File: src/rtl/ledmatrix_pkg.sv
// Shared definitions for the LED matrix serial link: register addresses,
// receiver state encoding and the code-B segment table.
package ledmatrix_pkg;

    localparam logic [3:0] ADDR_NOOP      = 4'h0;
    localparam logic [3:0] ADDR_DECODE    = 4'h9;
    localparam logic [3:0] ADDR_INTENSITY = 4'hA;
    localparam logic [3:0] ADDR_SCANLIMIT = 4'hB;
    localparam logic [3:0] ADDR_SHUTDOWN  = 4'hC;
    localparam logic [3:0] ADDR_TEST      = 4'hF;

    typedef enum logic [1:0] {
        RX_IDLE  = 2'd0,
        RX_SHIFT = 2'd1,
        RX_LATCH = 2'd2
    } t_rx_state;

    // Code-B font, segments {a,b,c,d,e,f,g} on bits [6:0].
    function automatic logic [6:0] codeb_segs(input logic [3:0] code);
        logic [6:0] segs;
        case (code)
            4'h0:    segs = 7'h7E;
            4'h1:    segs = 7'h30;
            4'h2:    segs = 7'h6D;
            4'h3:    segs = 7'h79;
            4'h4:    segs = 7'h33;
            4'h5:    segs = 7'h5B;
            4'h6:    segs = 7'h5F;
            4'h7:    segs = 7'h70;
            4'h8:    segs = 7'h7F;
            4'h9:    segs = 7'h7B;
            4'hA:    segs = 7'h01;  // '-'
            4'hB:    segs = 7'h4F;  // 'E'
            4'hC:    segs = 7'h37;  // 'H'
            4'hD:    segs = 7'h0E;  // 'L'
            4'hE:    segs = 7'h67;  // 'P'
            default: segs = 7'h00;  // blank
        endcase
        return segs;
    endfunction

endpackage

File: src/rtl/ledmatrix_rx_codeb_decoder.sv
// Code-B digit to seven-segment lookup for one display row.
module codeb_decoder
    import ledmatrix_pkg::*;
(
    input  logic [3:0] in_code,
    output logic [6:0] out_segs
);

    // Pure table lookup; the row register downstream provides the timing.
    always_comb begin
        out_segs = codeb_segs(in_code);
    end

endmodule

File: src/rtl/ledmatrix_rx.sv
// Receiving end of the MAX7219-style serial link. Synchronises the pins,
// assembles 16-bit {addr, data} words, updates the display registers and
// renders the registered pixel matrix.
//
// state    | meaning
// ---------+-------------------------------------------------------------
// RX_IDLE  | chip select low, waiting for it to rise
// RX_SHIFT | chip select high, shifting one bit per sclk rising edge
// RX_LATCH | chip select just fell; accept the word or flag a short word
module ledmatrix_rx
    import ledmatrix_pkg::*;
#(
    parameter int NUM_SEGS     = 8,
    parameter int LEDS_PER_SEG = 8,
    parameter int WORD_BITS    = 16,
    parameter int SYNC_STAGES  = 2
) (
    input  logic                             in_clk,
    input  logic                             in_rst,
    input  logic                             in_sclk,
    input  logic                             in_mosi,
    input  logic                             in_cs,
    output logic                             out_dout,
    output logic [NUM_SEGS*LEDS_PER_SEG-1:0] out_pixels,
    output logic                             out_shutdown,
    output logic                             out_test,
    output logic [3:0]                       out_intensity,
    output logic [2:0]                       out_scan_limit,
    output logic [7:0]                       out_decode,
    output logic [WORD_BITS-1:0]             out_word,
    output logic                             out_word_valid,
    output logic                             out_err
);

    logic [SYNC_STAGES-1:0] sclk_sync_q, sclk_sync_d;
    logic [SYNC_STAGES-1:0] cs_sync_q,   cs_sync_d;
    logic [SYNC_STAGES-1:0] mosi_sync_q, mosi_sync_d;
    logic                   sclk_prev_q, sclk_prev_d;
    logic                   cs_prev_q,   cs_prev_d;

    t_rx_state              state_q, state_d;
    logic [4:0]             bit_ctr_q, bit_ctr_d;
    logic [WORD_BITS-1:0]   shift_q, shift_d;
    logic [WORD_BITS-1:0]   word_q, word_d;
    logic                   word_valid_q, word_valid_d;
    logic                   err_q, err_d;

    logic [LEDS_PER_SEG-1:0] digit_q [NUM_SEGS];
    logic [LEDS_PER_SEG-1:0] digit_d [NUM_SEGS];
    logic [7:0]             decode_q, decode_d;
    logic [3:0]             intensity_q, intensity_d;
    logic [2:0]             scan_limit_q, scan_limit_d;
    logic                   shutdown_q, shutdown_d;
    logic                   test_q, test_d;
    logic [NUM_SEGS*LEDS_PER_SEG-1:0] pixels_q, pixels_d;

    logic                   sclk_s, cs_s, mosi_s;
    logic                   sclk_rise, cs_rise;
    logic [3:0]             rx_addr;
    logic [7:0]             rx_data;
    logic [6:0]             segs [NUM_SEGS];

    assign sclk_s    = sclk_sync_q[SYNC_STAGES-1];
    assign cs_s      = cs_sync_q[SYNC_STAGES-1];
    assign mosi_s    = mosi_sync_q[SYNC_STAGES-1];
    assign sclk_rise = sclk_s & ~sclk_prev_q;
    assign cs_rise   = cs_s & ~cs_prev_q;
    assign rx_addr   = shift_q[11:8];
    assign rx_data   = shift_q[7:0];

    genvar g;
    generate
        for (g = 0; g < NUM_SEGS; g++) begin : g_row
            codeb_decoder u_codeb (
                .in_code  (digit_q[g][3:0]),
                .out_segs (segs[g])
            );
        end
    endgenerate

    // Pin synchronisers followed by one stage of edge-detect history.
    always_comb begin
        sclk_sync_d = {sclk_sync_q[SYNC_STAGES-2:0], in_sclk};
        cs_sync_d   = {cs_sync_q[SYNC_STAGES-2:0],   in_cs};
        mosi_sync_d = {mosi_sync_q[SYNC_STAGES-2:0], in_mosi};
        sclk_prev_d = sclk_s;
        cs_prev_d   = cs_s;
    end

    // Receive FSM next state plus register-file writes on an accepted word.
    always_comb begin
        state_d      = state_q;
        bit_ctr_d    = bit_ctr_q;
        shift_d      = shift_q;
        word_d       = word_q;
        word_valid_d = 1'b0;
        err_d        = 1'b0;
        digit_d      = digit_q;
        decode_d     = decode_q;
        intensity_d  = intensity_q;
        scan_limit_d = scan_limit_q;
        shutdown_d   = shutdown_q;
        test_d       = test_q;

        case (state_q)
            RX_IDLE: begin
                if (cs_rise) begin
                    state_d   = RX_SHIFT;
                    bit_ctr_d = '0;
                end
            end
            RX_SHIFT: begin
                // A final sclk edge seen together with cs low is still kept.
                if (sclk_rise) begin
                    shift_d = {shift_q[WORD_BITS-2:0], mosi_s};
                    if (bit_ctr_q != 5'd31) begin
                        bit_ctr_d = bit_ctr_q + 5'd1;
                    end
                end
                if (!cs_s) begin
                    state_d = RX_LATCH;
                end
            end
            RX_LATCH: begin
                if (bit_ctr_q >= 5'(WORD_BITS)) begin
                    word_d       = shift_q;
                    word_valid_d = 1'b1;
                    for (int i = 0; i < NUM_SEGS; i++) begin
                        if (rx_addr == 4'(i + 1)) begin
                            digit_d[i] = rx_data;
                        end
                    end
                    case (rx_addr)
                        ADDR_DECODE:    decode_d     = rx_data;
                        ADDR_INTENSITY: intensity_d  = rx_data[3:0];
                        ADDR_SCANLIMIT: scan_limit_d = rx_data[2:0];
                        ADDR_SHUTDOWN:  shutdown_d   = ~rx_data[0];
                        ADDR_TEST:      test_d       = rx_data[0];
                        default:        ;
                    endcase
                end else begin
                    err_d = 1'b1;
                end
                // Back-to-back words: cs already high again restarts the count.
                if (cs_s) begin
                    state_d   = RX_SHIFT;
                    bit_ctr_d = '0;
                end else begin
                    state_d = RX_IDLE;
                end
            end
            default: state_d = RX_IDLE;
        endcase
    end

    // Pixel rendering: test beats shutdown, rows beyond the scan limit stay dark.
    always_comb begin
        pixels_d = '0;
        for (int i = 0; i < NUM_SEGS; i++) begin
            if (test_q) begin
                pixels_d[i*LEDS_PER_SEG +: LEDS_PER_SEG] = '1;
            end else if (shutdown_q || (i > int'(scan_limit_q))) begin
                pixels_d[i*LEDS_PER_SEG +: LEDS_PER_SEG] = '0;
            end else if (decode_q[i]) begin
                pixels_d[i*LEDS_PER_SEG +: LEDS_PER_SEG] = {digit_q[i][7], segs[i]};
            end else begin
                pixels_d[i*LEDS_PER_SEG +: LEDS_PER_SEG] = digit_q[i];
            end
        end
    end

    // All state registers; reset leaves the display shut down and discards any partial word.
    always_ff @(posedge in_clk or posedge in_rst) begin
        if (in_rst) begin
            sclk_sync_q  <= '0;
            cs_sync_q    <= '0;
            mosi_sync_q  <= '0;
            sclk_prev_q  <= 1'b0;
            cs_prev_q    <= 1'b0;
            state_q      <= RX_IDLE;
            bit_ctr_q    <= '0;
            shift_q      <= '0;
            word_q       <= '0;
            word_valid_q <= 1'b0;
            err_q        <= 1'b0;
            for (int i = 0; i < NUM_SEGS; i++) begin
                digit_q[i] <= '0;
            end
            decode_q     <= '0;
            intensity_q  <= '0;
            scan_limit_q <= '0;
            shutdown_q   <= 1'b1;
            test_q       <= 1'b0;
            pixels_q     <= '0;
        end else begin
            sclk_sync_q  <= sclk_sync_d;
            cs_sync_q    <= cs_sync_d;
            mosi_sync_q  <= mosi_sync_d;
            sclk_prev_q  <= sclk_prev_d;
            cs_prev_q    <= cs_prev_d;
            state_q      <= state_d;
            bit_ctr_q    <= bit_ctr_d;
            shift_q      <= shift_d;
            word_q       <= word_d;
            word_valid_q <= word_valid_d;
            err_q        <= err_d;
            digit_q      <= digit_d;
            decode_q     <= decode_d;
            intensity_q  <= intensity_d;
            scan_limit_q <= scan_limit_d;
            shutdown_q   <= shutdown_d;
            test_q       <= test_d;
            pixels_q     <= pixels_d;
        end
    end

    assign out_dout       = shift_q[WORD_BITS-1];
    assign out_pixels     = pixels_q;
    assign out_shutdown   = shutdown_q;
    assign out_test       = test_q;
    assign out_intensity  = intensity_q;
    assign out_scan_limit = scan_limit_q;
    assign out_decode     = decode_q;
    assign out_word       = word_q;
    assign out_word_valid = word_valid_q;
    assign out_err        = err_q;

endmodule
File: config.mk
export PLATFORM = ihp-sg13g2
export DESIGN_NAME = ledmatrix_rx
export DESIGN_NICKNAME = d
export VERILOG_FILES = /design/src/rtl/ledmatrix_pkg.sv /design/src/rtl/ledmatrix_rx_codeb_decoder.sv /design/src/rtl/ledmatrix_rx.sv
export SDC_FILE = /design/constraint.sdc
export NUM_CORES = 1
export LEC_CHECK = 0
export ABC_AREA = 1
export BUFFER_PORTS_ARGS = -buffer_cell sg13g2_buf_2
export CORE_UTILIZATION = 53
export CTS_CLUSTER_SIZE = 4
export DETAILED_ROUTE_END_ITERATION = 10
export PLACE_DENSITY = 0.78
export SYNTH_ARGS = -nofsm -noshare
export SYNTH_HDL_FRONTEND = slang
export SYNTH_SLANG_ARGS = --single-unit
export TNS_END_PERCENT = 5
File: constraint.sdc
create_clock -name in_clk -period 5.5 [get_ports in_clk]
set_clock_uncertainty 0.1 [all_clocks]
set_input_delay 1.65 -clock in_clk [delete_from_list [all_inputs] [get_ports in_clk]]
set_output_delay 1.65 -clock in_clk [all_outputs]
set_load 0.02 [all_outputs]
* Word level (Yosys, flattened, before mapping) *
Memories as Yosys holds them, arrays and structs flattened.
Cells that the tools add are included.

storage, ports and cells
  input bits = 5
  register bits after elaboration = 194
  output and inout port bits = 100
  word-level logic and storage cells = 131
  memories = 8
  ROM bits = 896

operators by class
  $add $sub $neg = 1
  reduce and logical (&&, ||, !) cells = 26
  bitwise logic cells = 5
  equal/unequal tests = 21
  magnitude comparators = 8
  mux-type cells = 37

memories
  name             depth  width  read ports  clocked after memory_dff  write ports  RTL line             source
  (no name shown)  16     7      1           0                         0            ledmatrix_pkg.sv:21  case (code)
  (no name shown)  16     7      1           0                         0            ledmatrix_pkg.sv:21
  (no name shown)  16     7      1           0                         0            ledmatrix_pkg.sv:21
  (no name shown)  16     7      1           0                         0            ledmatrix_pkg.sv:21
  (no name shown)  16     7      1           0                         0            ledmatrix_pkg.sv:21
  (no name shown)  16     7      1           0                         0            ledmatrix_pkg.sv:21
  2 more memories  --     --     --          --                        --           --

operator list
  kind                                                                             number
  8-bit 2-to-1 mux                                                                 16
  7-bit 2-to-1 mux                                                                 8
  3-bit AND reduction                                                              13
  4-bit equality test (second input constant)                                      6
  5-bit 2-to-1 mux                                                                 4
  4-bit by 3-bit equality test with 1-bit output (second input constant)           4
  5-bit case mux with 3 select lines                                               1
  3-bit greater-than comparator (first input constant)                             4
  2-bit inequality test (second input constant)                                    5
  4-bit by 2-bit equality test with 1-bit output (second input constant)           2
  1-bit logical OR                                                                 7
  2-bit by 3-bit greater-than comparator with 1-bit output (first input constant)  2
  2-bit case mux with 3 select lines                                               1
  2-bit AND reduction                                                              3
  5-bit by 1-bit adder with 5-bit output (second input constant)                   1
  5-bit greater-or-equal comparator (second input constant)                        1
  1-bit 2-to-1 mux                                                                 5
  5-bit inequality test (second input constant)                                    1
  5-bit AND reduction                                                              1
  4-bit by 1-bit equality test with 1-bit output (second input constant)           1
  2-bit 2-to-1 mux                                                                 2
  1-bit by 3-bit greater-than comparator with 1-bit output (first input constant)  1
  1-bit NOT                                                                        3
  3-bit nonzero test                                                               1
  other kinds (4)                                                                  5

* Depth between registers and ports, before layout *
Gate-level depths: netlist of run 1.

  word-level depth = 4
  depth in mapped cells = 9
  mapped depth without buffers = 8

* Cells and area by module *
A second synthesis of run 1 with hierarchy kept.

unflattened totals
  cell total of the unflattened synthesis = 1,058
  area, all modules = 16,973.6 µm²

by module, submodules not included
  module                                cells each  times used  area an instance (µm²)  seq. area each (µm²)
  ledmatrix_rx                          736         1           14,195.9                9,503.8
  codeb_decoder (g_row[1].u_codeb ...)  40          5           342.9                   0.0
  codeb_decoder (g_row[2].u_codeb ...)  43          2           382.8                   0.0
  codeb_decoder (g_row[0].u_codeb)      36          1           297.5                   0.0

* Worst setup path after synthesis of run 1 *
No wires, ideal clock.

  path type = register to output
  from = register shutdown_q, in the netlist out_shutdown
  to = output port out_shutdown
  arrival time = 351 ps
  data required time = 3,750 ps
  path buffers = 1
  cell stages (with the launch flop) = 3
  slack = 3,399 ps
  cell sequence = dfrbpq_1 > buf_8 > inv_1

RTL lines
  item                    RTL line             source
  from (decl)             ledmatrix_rx.sv:53   logic shutdown_q, shutdown_d;
  from (signal assigned)  ledmatrix_rx.sv:211  shutdown_q <= shutdown_d;
  to (decl)               ledmatrix_rx.sv:25   output logic out_shutdown,

No word-level cell between the ends.

==> results of run 1 <==
==> flip-flops by register name (all words and copies together) (netlist names), 3 cells and up <==
name and cells:
digit_q 64, out_pixels 64, out_word 16, shift_q 16, out_decode 8, bit_ctr_q 5
out_intensity 4, out_scan_limit 3
==> worst min-delay path by stage <==
stage,start,end
floorplan,cs_sync_q[0]$_DFF_PP0_,cs_sync_q[1]$_DFF_PP0_
global placement,cs_sync_q[0]$_DFF_PP0_,cs_sync_q[1]$_DFF_PP0_
detailed placement,sclk_sync_q[0]$_DFF_PP0_,sclk_sync_q[1]$_DFF_PP0_
CTS,sclk_sync_q[0]$_DFF_PP0_,sclk_sync_q[1]$_DFF_PP0_
global route,sclk_sync_q[0]$_DFF_PP0_,sclk_sync_q[1]$_DFF_PP0_
finish,sclk_sync_q[0]$_DFF_PP0_,sclk_sync_q[1]$_DFF_PP0_
==> cells by family after synthesis <==
group | share of synthesized area
multiplexers | 0.00108
AO/OA/AOI/OAI | 0.129
XOR/XNOR | 0.00172
flip-flops | 0.565
AND/OR/NAND/NOR | 0.241
buffers and inverters | 0.0622
==> metal layers <==
metal | up-vias | wire length (um) | part of all wire | GRT usage
Metal5 | - | 0 | 0 | 0
Metal4 | 0 | 754 | 0.025 | 0
Metal3 | 160 | 13800 | 0.45 | 0.146
Metal2 | 3508 | 15900 | 0.52 | 0.219
Metal1 | 4110 | - | - | -
==> Yosys cell counts <==
master and number:
buf_2 2, o21ai_1 164, nor2_1 61, xnor2_1 2, buf_1 55, inv_2 2, nand2b_1 7, a21oi_1 59
mux2_1 1, dfrbpq_1 194, nand3_1 66, a21o_1 12, nor2b_1 3, nand2_1 345, nor3_2 1, nand4_1 3
buf_8 1, nor3_1 12, nand3b_1 2, and2_1 4, inv_1 78, nand2_2 16, buf_4 10, inv_4 2
nor2_2 3
==> final cells by class <==
type	instances	area, um2
multi-input cells	761	6290
clock inverters	2	10.9
repair buffers	211	1720
clock buffers	49	1500
inverters	82	461
fillers	1525	11400
flip-flops and latches	194	9500
==> report_power, final <==
| part | switching (mW) | total, mW | internal, mW |
|---|---|---|---|
| clock | 0.413 | 1.28 | 0.863 |
| combinational | 0.104 | 0.131 | 0.0269 |
| sequential | 0.0219 | 1.99 | 1.97 |
| total | 0.539 | 3.40 | 2.86 |
==> impl_metrics.yaml, run 1 <==
outcome:
  run_status: "complete, but fails checks"
  violations: "max-fanout violations"
timing:
  post-route-period-util: 0.507
  report.final.slew_viol_count: 0
  max_slew_margin: 0.884
  grt_setup_unrepaired: "no"
  drv_fanout: 1
  hold_viol: 0
  fin_crit_ns: 2.79
  tightest_slew_ns: 0.292
  fmax_ghz: 0.358
  whs_ns: 0.0914
  setup_violations: 0
  fin_setup_tns_ns: 0
  setup_ws_ns: 2.71
final_layout:
  fin_util: 0.631
  finalInstanceArea_um2: 19500
  n_antenna_cell: 0
  drive_above_1_share: 0.136
  fin_cells: 1299
  final_cell_mix: "nand2_1, dfrbpq_1, o21ai_1"
  mostFrequentLayoutCell: "nand2_1"
  syn_to_final_growth_pct: 15.7
  fin_nets: 1304
die:
  die_h_um: 213
  die-area_um2: 45500
  design.core.area_um2: 30900
  core.rowCount: 46
  initial_core_util: 0.545
  die_x_um: 213
  ioPinCount: 105
  nWellTaps: 0
route:
  drc: 0
  wl_per_cell_um: 23.5
  ant_nets: 0
  viasPerCell: 5.99
  drt_first_pass_iters: 5
  wirelength_um: 30500
  num_vias: 7778
  dr.first_iter.drc_count: 467
global_route:
  grt_pass1_wl_um: 48100
  antenna_found_initial: 0
  track_usage: 0.0896
  grt_pass1_vias: 7571
  grt_max_degree: 17
  overflow: 0
placement:
  post-place-ws_ns: 2.33
  place_area_um2: 18000
  port_buffers: 104
  hpwl_um: 22700
  gp_congestion: 0.510
  dp.cells: 1248
critical_path:
  endpoint: "out_pixels[34]$_DFF_PP0_"
  crit_family: "buffers and inverters"
  crit_start: "in_rst"
  path_buf_inv: 6
  startpoint_type: "input pin"
  worstSetupPathType: "in2async"
  worst_r2r_path_depth: 7
  cpMaxStageDelayCell: "buf_1"
  r2r_slack_ns: 3.97
  critical_path.most_common_cell: "buf_1"
  cp-end-kind: "asynchronous set/reset pin"
  crit_cells: 6
  reg2reg_to: "digit_q[43]$_DFFE_PP0P_"
  critPathMaxFanout: 8
  critical_path.cell_chain: "buf_2 -> inv_1 -> buf_1 -> buf_1 -> buf_1 -> buf_1"
  reg2reg_from: "bit_ctr_q[4]$_DFFE_PP0P_"
  required_ns: 5.59
  slowest_delay_ns: 0.27
  worst_ep_arrival_time_ns: 2.88
yosys:
  seq_area_frac_synth: 0.565
  ys_types: 25
  syn_inst: 1105
  postSynthAreaPerCell_um2: 15.2
  synth_top_area_share: 0.565
  synth_area_leader_cell: "dfrbpq_1"
  ys.warnings.count: 1
  syn-cell-area_um2: 16800
  yosys-top-cells-area: "dfrbpq_1, nand2_1, o21ai_1, nand3_1, a21oi_1"
  synth_nets: 1110
  ys_ff_latch: 194
min_path:
  hold_depth: 0
  hold_class: "reg2reg"
power:
  p_leak_nw: 835
  powerDensity_nw_per_um2: 174
  irDropWorstVdd_uv: 3840
  total_power_mw: 3.40
cts:
  numCtsBuffers: 49
  root_buffer: "buf_8"
  clk_pin_slew_ns: 0.03
  cts_sinks: 194
  cts_resized: 0
  clockBufferDepth: 3
  cts_setup_buffers: 0
  htree_levels: 5
  insertion_delay_ns: 0.37
  cts.hold.buffers_added: 0
  cts_tree: "done"
job:
  maxCapViolations: 0
Note: power is estimated with default switching activity, not from simulation.
==> inputs of run 2 (changes only) <==
--- a/config.mk
+++ b/config.mk
@@ -5,7 +5,7 @@
 export SDC_FILE = /design/constraint.sdc
 export NUM_CORES = 1
 export LEC_CHECK = 0
-export ABC_AREA = 1
+export ABC_AREA = 0
 export BUFFER_PORTS_ARGS = -buffer_cell sg13g2_buf_2
 export CORE_UTILIZATION = 53
 export CTS_CLUSTER_SIZE = 4
==> constraint.sdc (replaced) <==
create_clock -name in_clk -period 2.3 [get_ports in_clk]
set_clock_uncertainty 0.1 [all_clocks]
set_input_delay 0.69 -clock in_clk [delete_from_list [all_inputs] [get_ports in_clk]]
set_output_delay 0.69 -clock in_clk [all_outputs]
set_load 0.02 [all_outputs]
==> run 2 against run 1 <==
Net effect:
- the run still ends with max-fanout violations unresolved
- via count decreased by 11%
- die area increased by 0.93%
- synthesized area increased by 1.1%
- cell count decreased by 16%
- clock-buffer cell count unchanged
- global-route usage about the same
- worst hold slack about the same
- flip-flop and latch count unchanged
- critical endpoint is now out_scan_limit[1]
==> impl_metrics.yaml, run 2 <==
power:
  power_frac_comb: 0.026
  clkPwrFrac: 0.385
  sw_frac_of_total: 0.154
  powerDensity_nw_per_um2: 409
  irDropWorstVdd_uv: 6580
  pwr-share-seq: 0.588
  p_leak_nw: 896
  total_power_mw: 7.99
  internal_power_mw: 6.76
  power.switching_mw: 1.23
min_path:
  hold_class: "reg2reg"
  hold_depth: 0
  hold_path_startpoint: "sclk_sync_q[0]$_DFF_PP0_"
  min_to: "sclk_sync_q[1]$_DFF_PP0_"
yosys:
  ys.warnings.count: 1
  seq_area_frac_synth: 0.558
  synth_nets: 905
  postSynthAreaPerCell_um2: 18.9
  yosysMostFrequentCell: "dfrbpq_1"
  syn-cell-area_um2: 17000
  yosys_most_used_dff: "dfrbpq_1"
  ys_types: 30
  synth_area_leader_cell: "dfrbpq_1"
  yosys-top-cells-area: "dfrbpq_1, mux2_1, o21ai_1, a21oi_1, buf_1"
  synth_top_area_share: 0.558
  ys_ff_latch: 194
  syn_inst: 900
  ys_top_cells_by_count: "dfrbpq_1, mux2_1, o21ai_1, buf_1, a21oi_1"
critical_path:
  r2r_slack_ns: 0.68
  crit_family: "buffers and inverters"
  path_buf_inv: 2
  worst_r2r_path_depth: 5
  worstSetupPathType: "reg2out"
  cpMaxStageDelayCell: "dfrbpq_1"
  crit_cells: 2
  cp-end-kind: "output pin"
  startpoint_type: "flop"
  slowest_delay_ns: 0.18
  reg2reg_to: "digit_q[62]$_DFFE_PP0P_"
  reg2reg_from: "bit_ctr_q[4]$_DFFE_PP0P_"
  critical_path.cell_chain: "buf_1 -> buf_2"
  worst_ep_arrival_time_ns: 0.89
  critPathMaxFanout: 8
  required_ns: 1.51
cts:
  clockBufferDepth: 3
  cts.hold.buffers_added: 0
  htree_levels: 5
  cts_sinks: 194
  root_buffer: "buf_8"
  cts_tree: "done"
  numCtsBuffers: 49
  cts_resized: 0
  cts_setup_buffers: 0
  insertion_delay_ns: 0.37
  clk_pin_slew_ns: 0.03
final_layout:
  mostFrequentLayoutCell: "dfrbpq_1"
  final_cell_mix: "dfrbpq_1, buf_1, mux2_1"
  syn_to_final_growth_pct: 14.9
  multi_input_area_um2: 6550
  fillers: 1526
  n_antenna_cell: 0
  fin_nets: 1093
  drive_above_1_share: 0.152
  seq_area_um2: 9500
timing:
  report.final.slew_viol_count: 0
  fmax_ghz: 0.596
  max_slew_margin: 0.817
  hold_viol: 0
  fin_setup_tns_ns: 0
  setup_violations: 0
  drv_fanout: 1
  fin_crit_ns: 1.68
  grt_setup_unrepaired: "no"
  tightest_slew_ns: 0.458
  post-route-period-util: 0.730
route:
  drc: 0
  wl_per_cell_um: 28.5
  dr.first_iter.drc_count: 458
  num_vias: 6937
  ant_nets: 0
  viasPerCell: 6.38
  wirelength_um: 31000
  drt_first_pass_iters: 4
global_route:
  overflow: 0
  track_usage: 0.0901
  antenna_found_initial: 0
  grt_max_degree: 17
  grt_pass1_wl_um: 48000
  grt_pass1_vias: 7101
outcome:
  violations: "max-fanout violations"
  run_status: "complete, but fails checks"
die:
  nWellTaps: 0
  initial_core_util: 0.537
  die-area_um2: 45900
  design.core.area_um2: 31700
  die_h_um: 214
  die_x_um: 214
  core.rowCount: 47
  ioPinCount: 105
placement:
  gp_congestion: 0.501
  hpwl_um: 23100
  port_buffers: 104
job:
  maxCapViolations: 0
[run 2: cell count changes after synthesis, sizes merged, moves of 29 or more]
cell / before / now
nor2: 64 / 35
mux2: 1 / 109
nor2b: 3 / 33
nand2: 361 / 50
nand3: 66 / 33
o21ai: 164 / 92
nand2b: 7 / 46
inv: 82 / 21
[run 2: power groups by stage]
stage | clock (mW) | sequential (mW) | combinational, mW
6_report | 3.08 | 4.70 | 0.211
5_1_grt | 3.24 | 4.71 | 0.237
4_1_cts | 3.10 | 4.70 | 0.217
3_5_place_dp | 0 | 4.74 | 0.215
3_3_place_gp | 0 | 4.74 | 0.210
2_1_floorplan | 0 | 4.69 | 0.146
[run 2: layer usage]
layer,up-vias,wire length [um],part of all wire,global-route usage
Metal5,-,0,0,0
Metal4,0,1050,0.034,0.000386
Metal3,115,13500,0.44,0.141
Metal1,3636,-,-,-
Metal2,3186,16500,0.53,0.228
[run 2: worst max-delay path by stage]
stage	to	slack, ns	from
global placement	out_pixels[59]$_DFF_PP0_	0.73	in_rst
floorplan	bit_ctr_q[0]$_DFFE_PP0P_	0.45	in_rst
detailed placement	digit_q[12]$_DFFE_PP0P_	0.69	bit_ctr_q[4]$_DFFE_PP0P_
CTS	out_shutdown	0.60	out_shutdown$_DFFE_PP1P_
global route	out_shutdown	0.54	out_shutdown$_DFFE_PP1P_
finish	out_scan_limit[1]	0.62	out_scan_limit[1]$_DFFE_PP0P_
[run 2: cell families (layout without fill, tap and decap cells)]
family / count (synthesis) / after routing / share of synthesized area
and+or+nand+nor: 281 / 281 / 0.149
AOI/OAI and AO/OA: 199 / 199 / 0.117
DFF: 194 / 194 / 0.558
buffers and inverters: 114 / 302 / 0.0568
muxes: 109 / 109 / 0.116
xor gates and xnor gates: 3 / 3 / 0.00256
[run 2: cell type report]
class,instances,area share
flip-flops and latches,194,0.486
multi-input cells,592,0.335
repair buffers,230,0.0953
clock buffers,49,0.0769
inverters,21,0.00612
clock inverters,2,0.000557
[run 2: metrics by stage]
| step | instances | area [um2] | hold WS (ns) | utilization | worst slack (ns) |
|---|---|---|---|---|---|
| 2_1_floorplan | 900 | 17000 | 0.0836 | - | 0.451 |
| 3_3_place_gp | 1037 | 18000 | 0.0848 | 0.569 | 0.726 |
| 3_5_place_dp | 1037 | 18000 | 0.0842 | 0.569 | 0.694 |
| 4_1_cts | 1088 | 19600 | 0.0916 | 0.616 | 0.598 |
| 5_1_grt | 1088 | 19600 | 0.0959 | 0.616 | 0.542 |
| 6_report | 1088 | 19600 | 0.0912 | 0.616 | 0.622 |
==> inputs of run 3 (changes only) <==
--- a/config.mk
+++ b/config.mk
@@ -7,10 +7,10 @@
 export LEC_CHECK = 0
 export ABC_AREA = 0
 export BUFFER_PORTS_ARGS = -buffer_cell sg13g2_buf_2
-export CORE_UTILIZATION = 53
+export CORE_UTILIZATION = 58
 export CTS_CLUSTER_SIZE = 4
 export DETAILED_ROUTE_END_ITERATION = 10
-export PLACE_DENSITY = 0.78
+export PLACE_DENSITY = 0.81
 export SYNTH_ARGS = -nofsm -noshare
 export SYNTH_HDL_FRONTEND = slang
 export SYNTH_SLANG_ARGS = --single-unit
==> constraint.sdc (replaced) <==
create_clock -name in_clk -period 1.7 [get_ports in_clk]
set_clock_uncertainty 0.1 [all_clocks]
set_input_delay 0.51 -clock in_clk [delete_from_list [all_inputs] [get_ports in_clk]]
set_output_delay 0.51 -clock in_clk [all_outputs]
set_load 0.02 [all_outputs]
==> run 3 against run 2 <==
Net effect:
- sequential share of layout area down 0.28 points
- cell count increased by 0.28%
- the flow still finishes with violations (max-fanout violations)
- die area fell by 7.2%
- critical endpoint is now out_shutdown
- first-iteration DRC count is 9.8% higher
- core utilization increased by 7.6 points
==> impl_metrics.yaml, run 3 (synthesis gave the netlist of run 2 again) <==
cts:
  cts_setup_buffers: 0
  clockBufferDepth: 3
  insertion_delay_ns: 0.37
  cts.hold.buffers_added: 0
  htree_levels: 5
  cts_resized: 0
  cts_sinks: 194
  numCtsBuffers: 49
  root_buffer: "buf_8"
  cts_tree: "done"
  clk_pin_slew_ns: 0.03
die:
  nWellTaps: 0
  die-area_um2: 42600
  die_x_um: 206
  design.core.area_um2: 28400
  initial_core_util: 0.599
  core.rowCount: 44
  die_h_um: 206
  ioPinCount: 105
critical_path:
  startpoint_type: "flop"
  cp-end-kind: "output pin"
  critPathMaxFanout: 7
  required_ns: 1.09
  worst_ep_arrival_time_ns: 0.95
  worstSetupPathType: "reg2out"
  slowest_delay_ns: 0.25
  critical_path.cell_chain: "inv_1 -> buf_2"
  path_buf_inv: 2
  crit_family: "buffers and inverters"
  cpMaxStageDelayCell: "dfrbpq_1"
timing:
  setup_violations: 0
  report.final.slew_viol_count: 0
  grt_setup_unrepaired: "no"
  fmax_ghz: 0.641
  fin_crit_ns: 1.56
  max_slew_margin: 0.871
  post-route-period-util: 0.918
  drv_fanout: 1
  fin_setup_tns_ns: 0
  tightest_slew_ns: 0.322
  hold_viol: 0
  whs_ns: 0.0927
final_layout:
  final_cell_mix: "dfrbpq_1, buf_1, buf_2"
  mostFrequentLayoutCell: "dfrbpq_1"
  syn_to_final_growth_pct: 15.5
  fin_cells: 1091
  drive_above_1_share: 0.162
  fin_nets: 1096
  n_antenna_cell: 0
outcome:
  run_status: "complete, but fails checks"
  violations: "max-fanout violations"
power:
  irDropWorstVdd_uv: 9970
  powerDensity_nw_per_um2: 550
  p_leak_nw: 689
  total_power_mw: 10.8
placement:
  hpwl_um: 22000
  dp.cells: 1040
  port_buffers: 104
  gp_congestion: 0.510
route:
  wl_per_cell_um: 27.9
  num_vias: 7095
  wl_metal4_um: 976
  viasPerCell: 6.50
  ant_nets: 0
  drt_first_pass_iters: 5
  wl_metal3_um: 12900
  dr.first_iter.drc_count: 503
  drc: 0
  wl_metal2_um: 16500
  wirelength_um: 30400
global_route:
  antenna_found_initial: 0
  grt_max_degree: 17
  track_usage: 0.0957
  grt_pass1_wl_um: 47400
  overflow: 0
  grt_pass1_vias: 6975
job:
  maxCapViolations: 0
min_path:
  hold_class: "reg2reg"
run 3: path summary, 6_finish.rpt:
kind,start,endpoint,slack [ns],cells after the start
worst max-delay path,out_shutdown$_DFFE_PP1P_,out_shutdown,0.14,2
min in group asynchronous,in_rst,shift_q[3]$_DFFE_PP0P_,0.36,3
worst max register to register,bit_ctr_q[4]$_DFFE_PP0P_,digit_q[4]$_DFFE_PP0P_,0.18,5
worst min register to register,cs_sync_q[0]$_DFF_PP0_,cs_sync_q[1]$_DFF_PP0_,0.09,0
worst min-delay path,cs_sync_q[0]$_DFF_PP0_,cs_sync_q[1]$_DFF_PP0_,0.09,0
max in group asynchronous,in_rst,out_scan_limit[2]$_DFFE_PP0P_,0.72,4
run 3: worst register-to-register path: stages (launching register included):
cell and delay [ns]:
dfrbpq_1 0.23, nand3b_1 0.29, buf_1 0.17, nor4_1 0.16, buf_1 0.25, mux2_1 0.21
run 3: power by group:
part           switching [mW]  internal (mW)
Combinational           0.192         0.0863
Clock                    1.36           2.79
Sequential              0.112           6.27
run 3: cell type report:
| type | count | area [um2] |
|---|---|---|
| clock buffers | 49 | 1500 |
| clock inverters | 2 | 10.9 |
| fillers | 1260 | 8750 |
| inverters | 21 | 120 |
| multi-input cells | 592 | 6550 |
| flip-flops and latches | 194 | 9500 |
| repair buffers | 233 | 1980 |
run 3: layer usage:
metal   vias to the layer above  share of wire  GRT usage
Metal1                     3659              -          -
Metal5                        -         0.0019          0
Metal3                      201           0.42      0.145
Metal4                        4          0.032   0.000626
Metal2                     3231           0.54      0.248
run 3: per-stage QoR:
step | worst slack (ns) | utilization | area, um2
finish | 0.140 | 0.692 | 19700
global route | 0.0542 | 0.692 | 19700
CTS | 0.114 | 0.692 | 19700
detailed placement | 0.178 | 0.639 | 18200
global placement | 0.199 | 0.639 | 18200
floorplan | 0.0314 | - | 17000
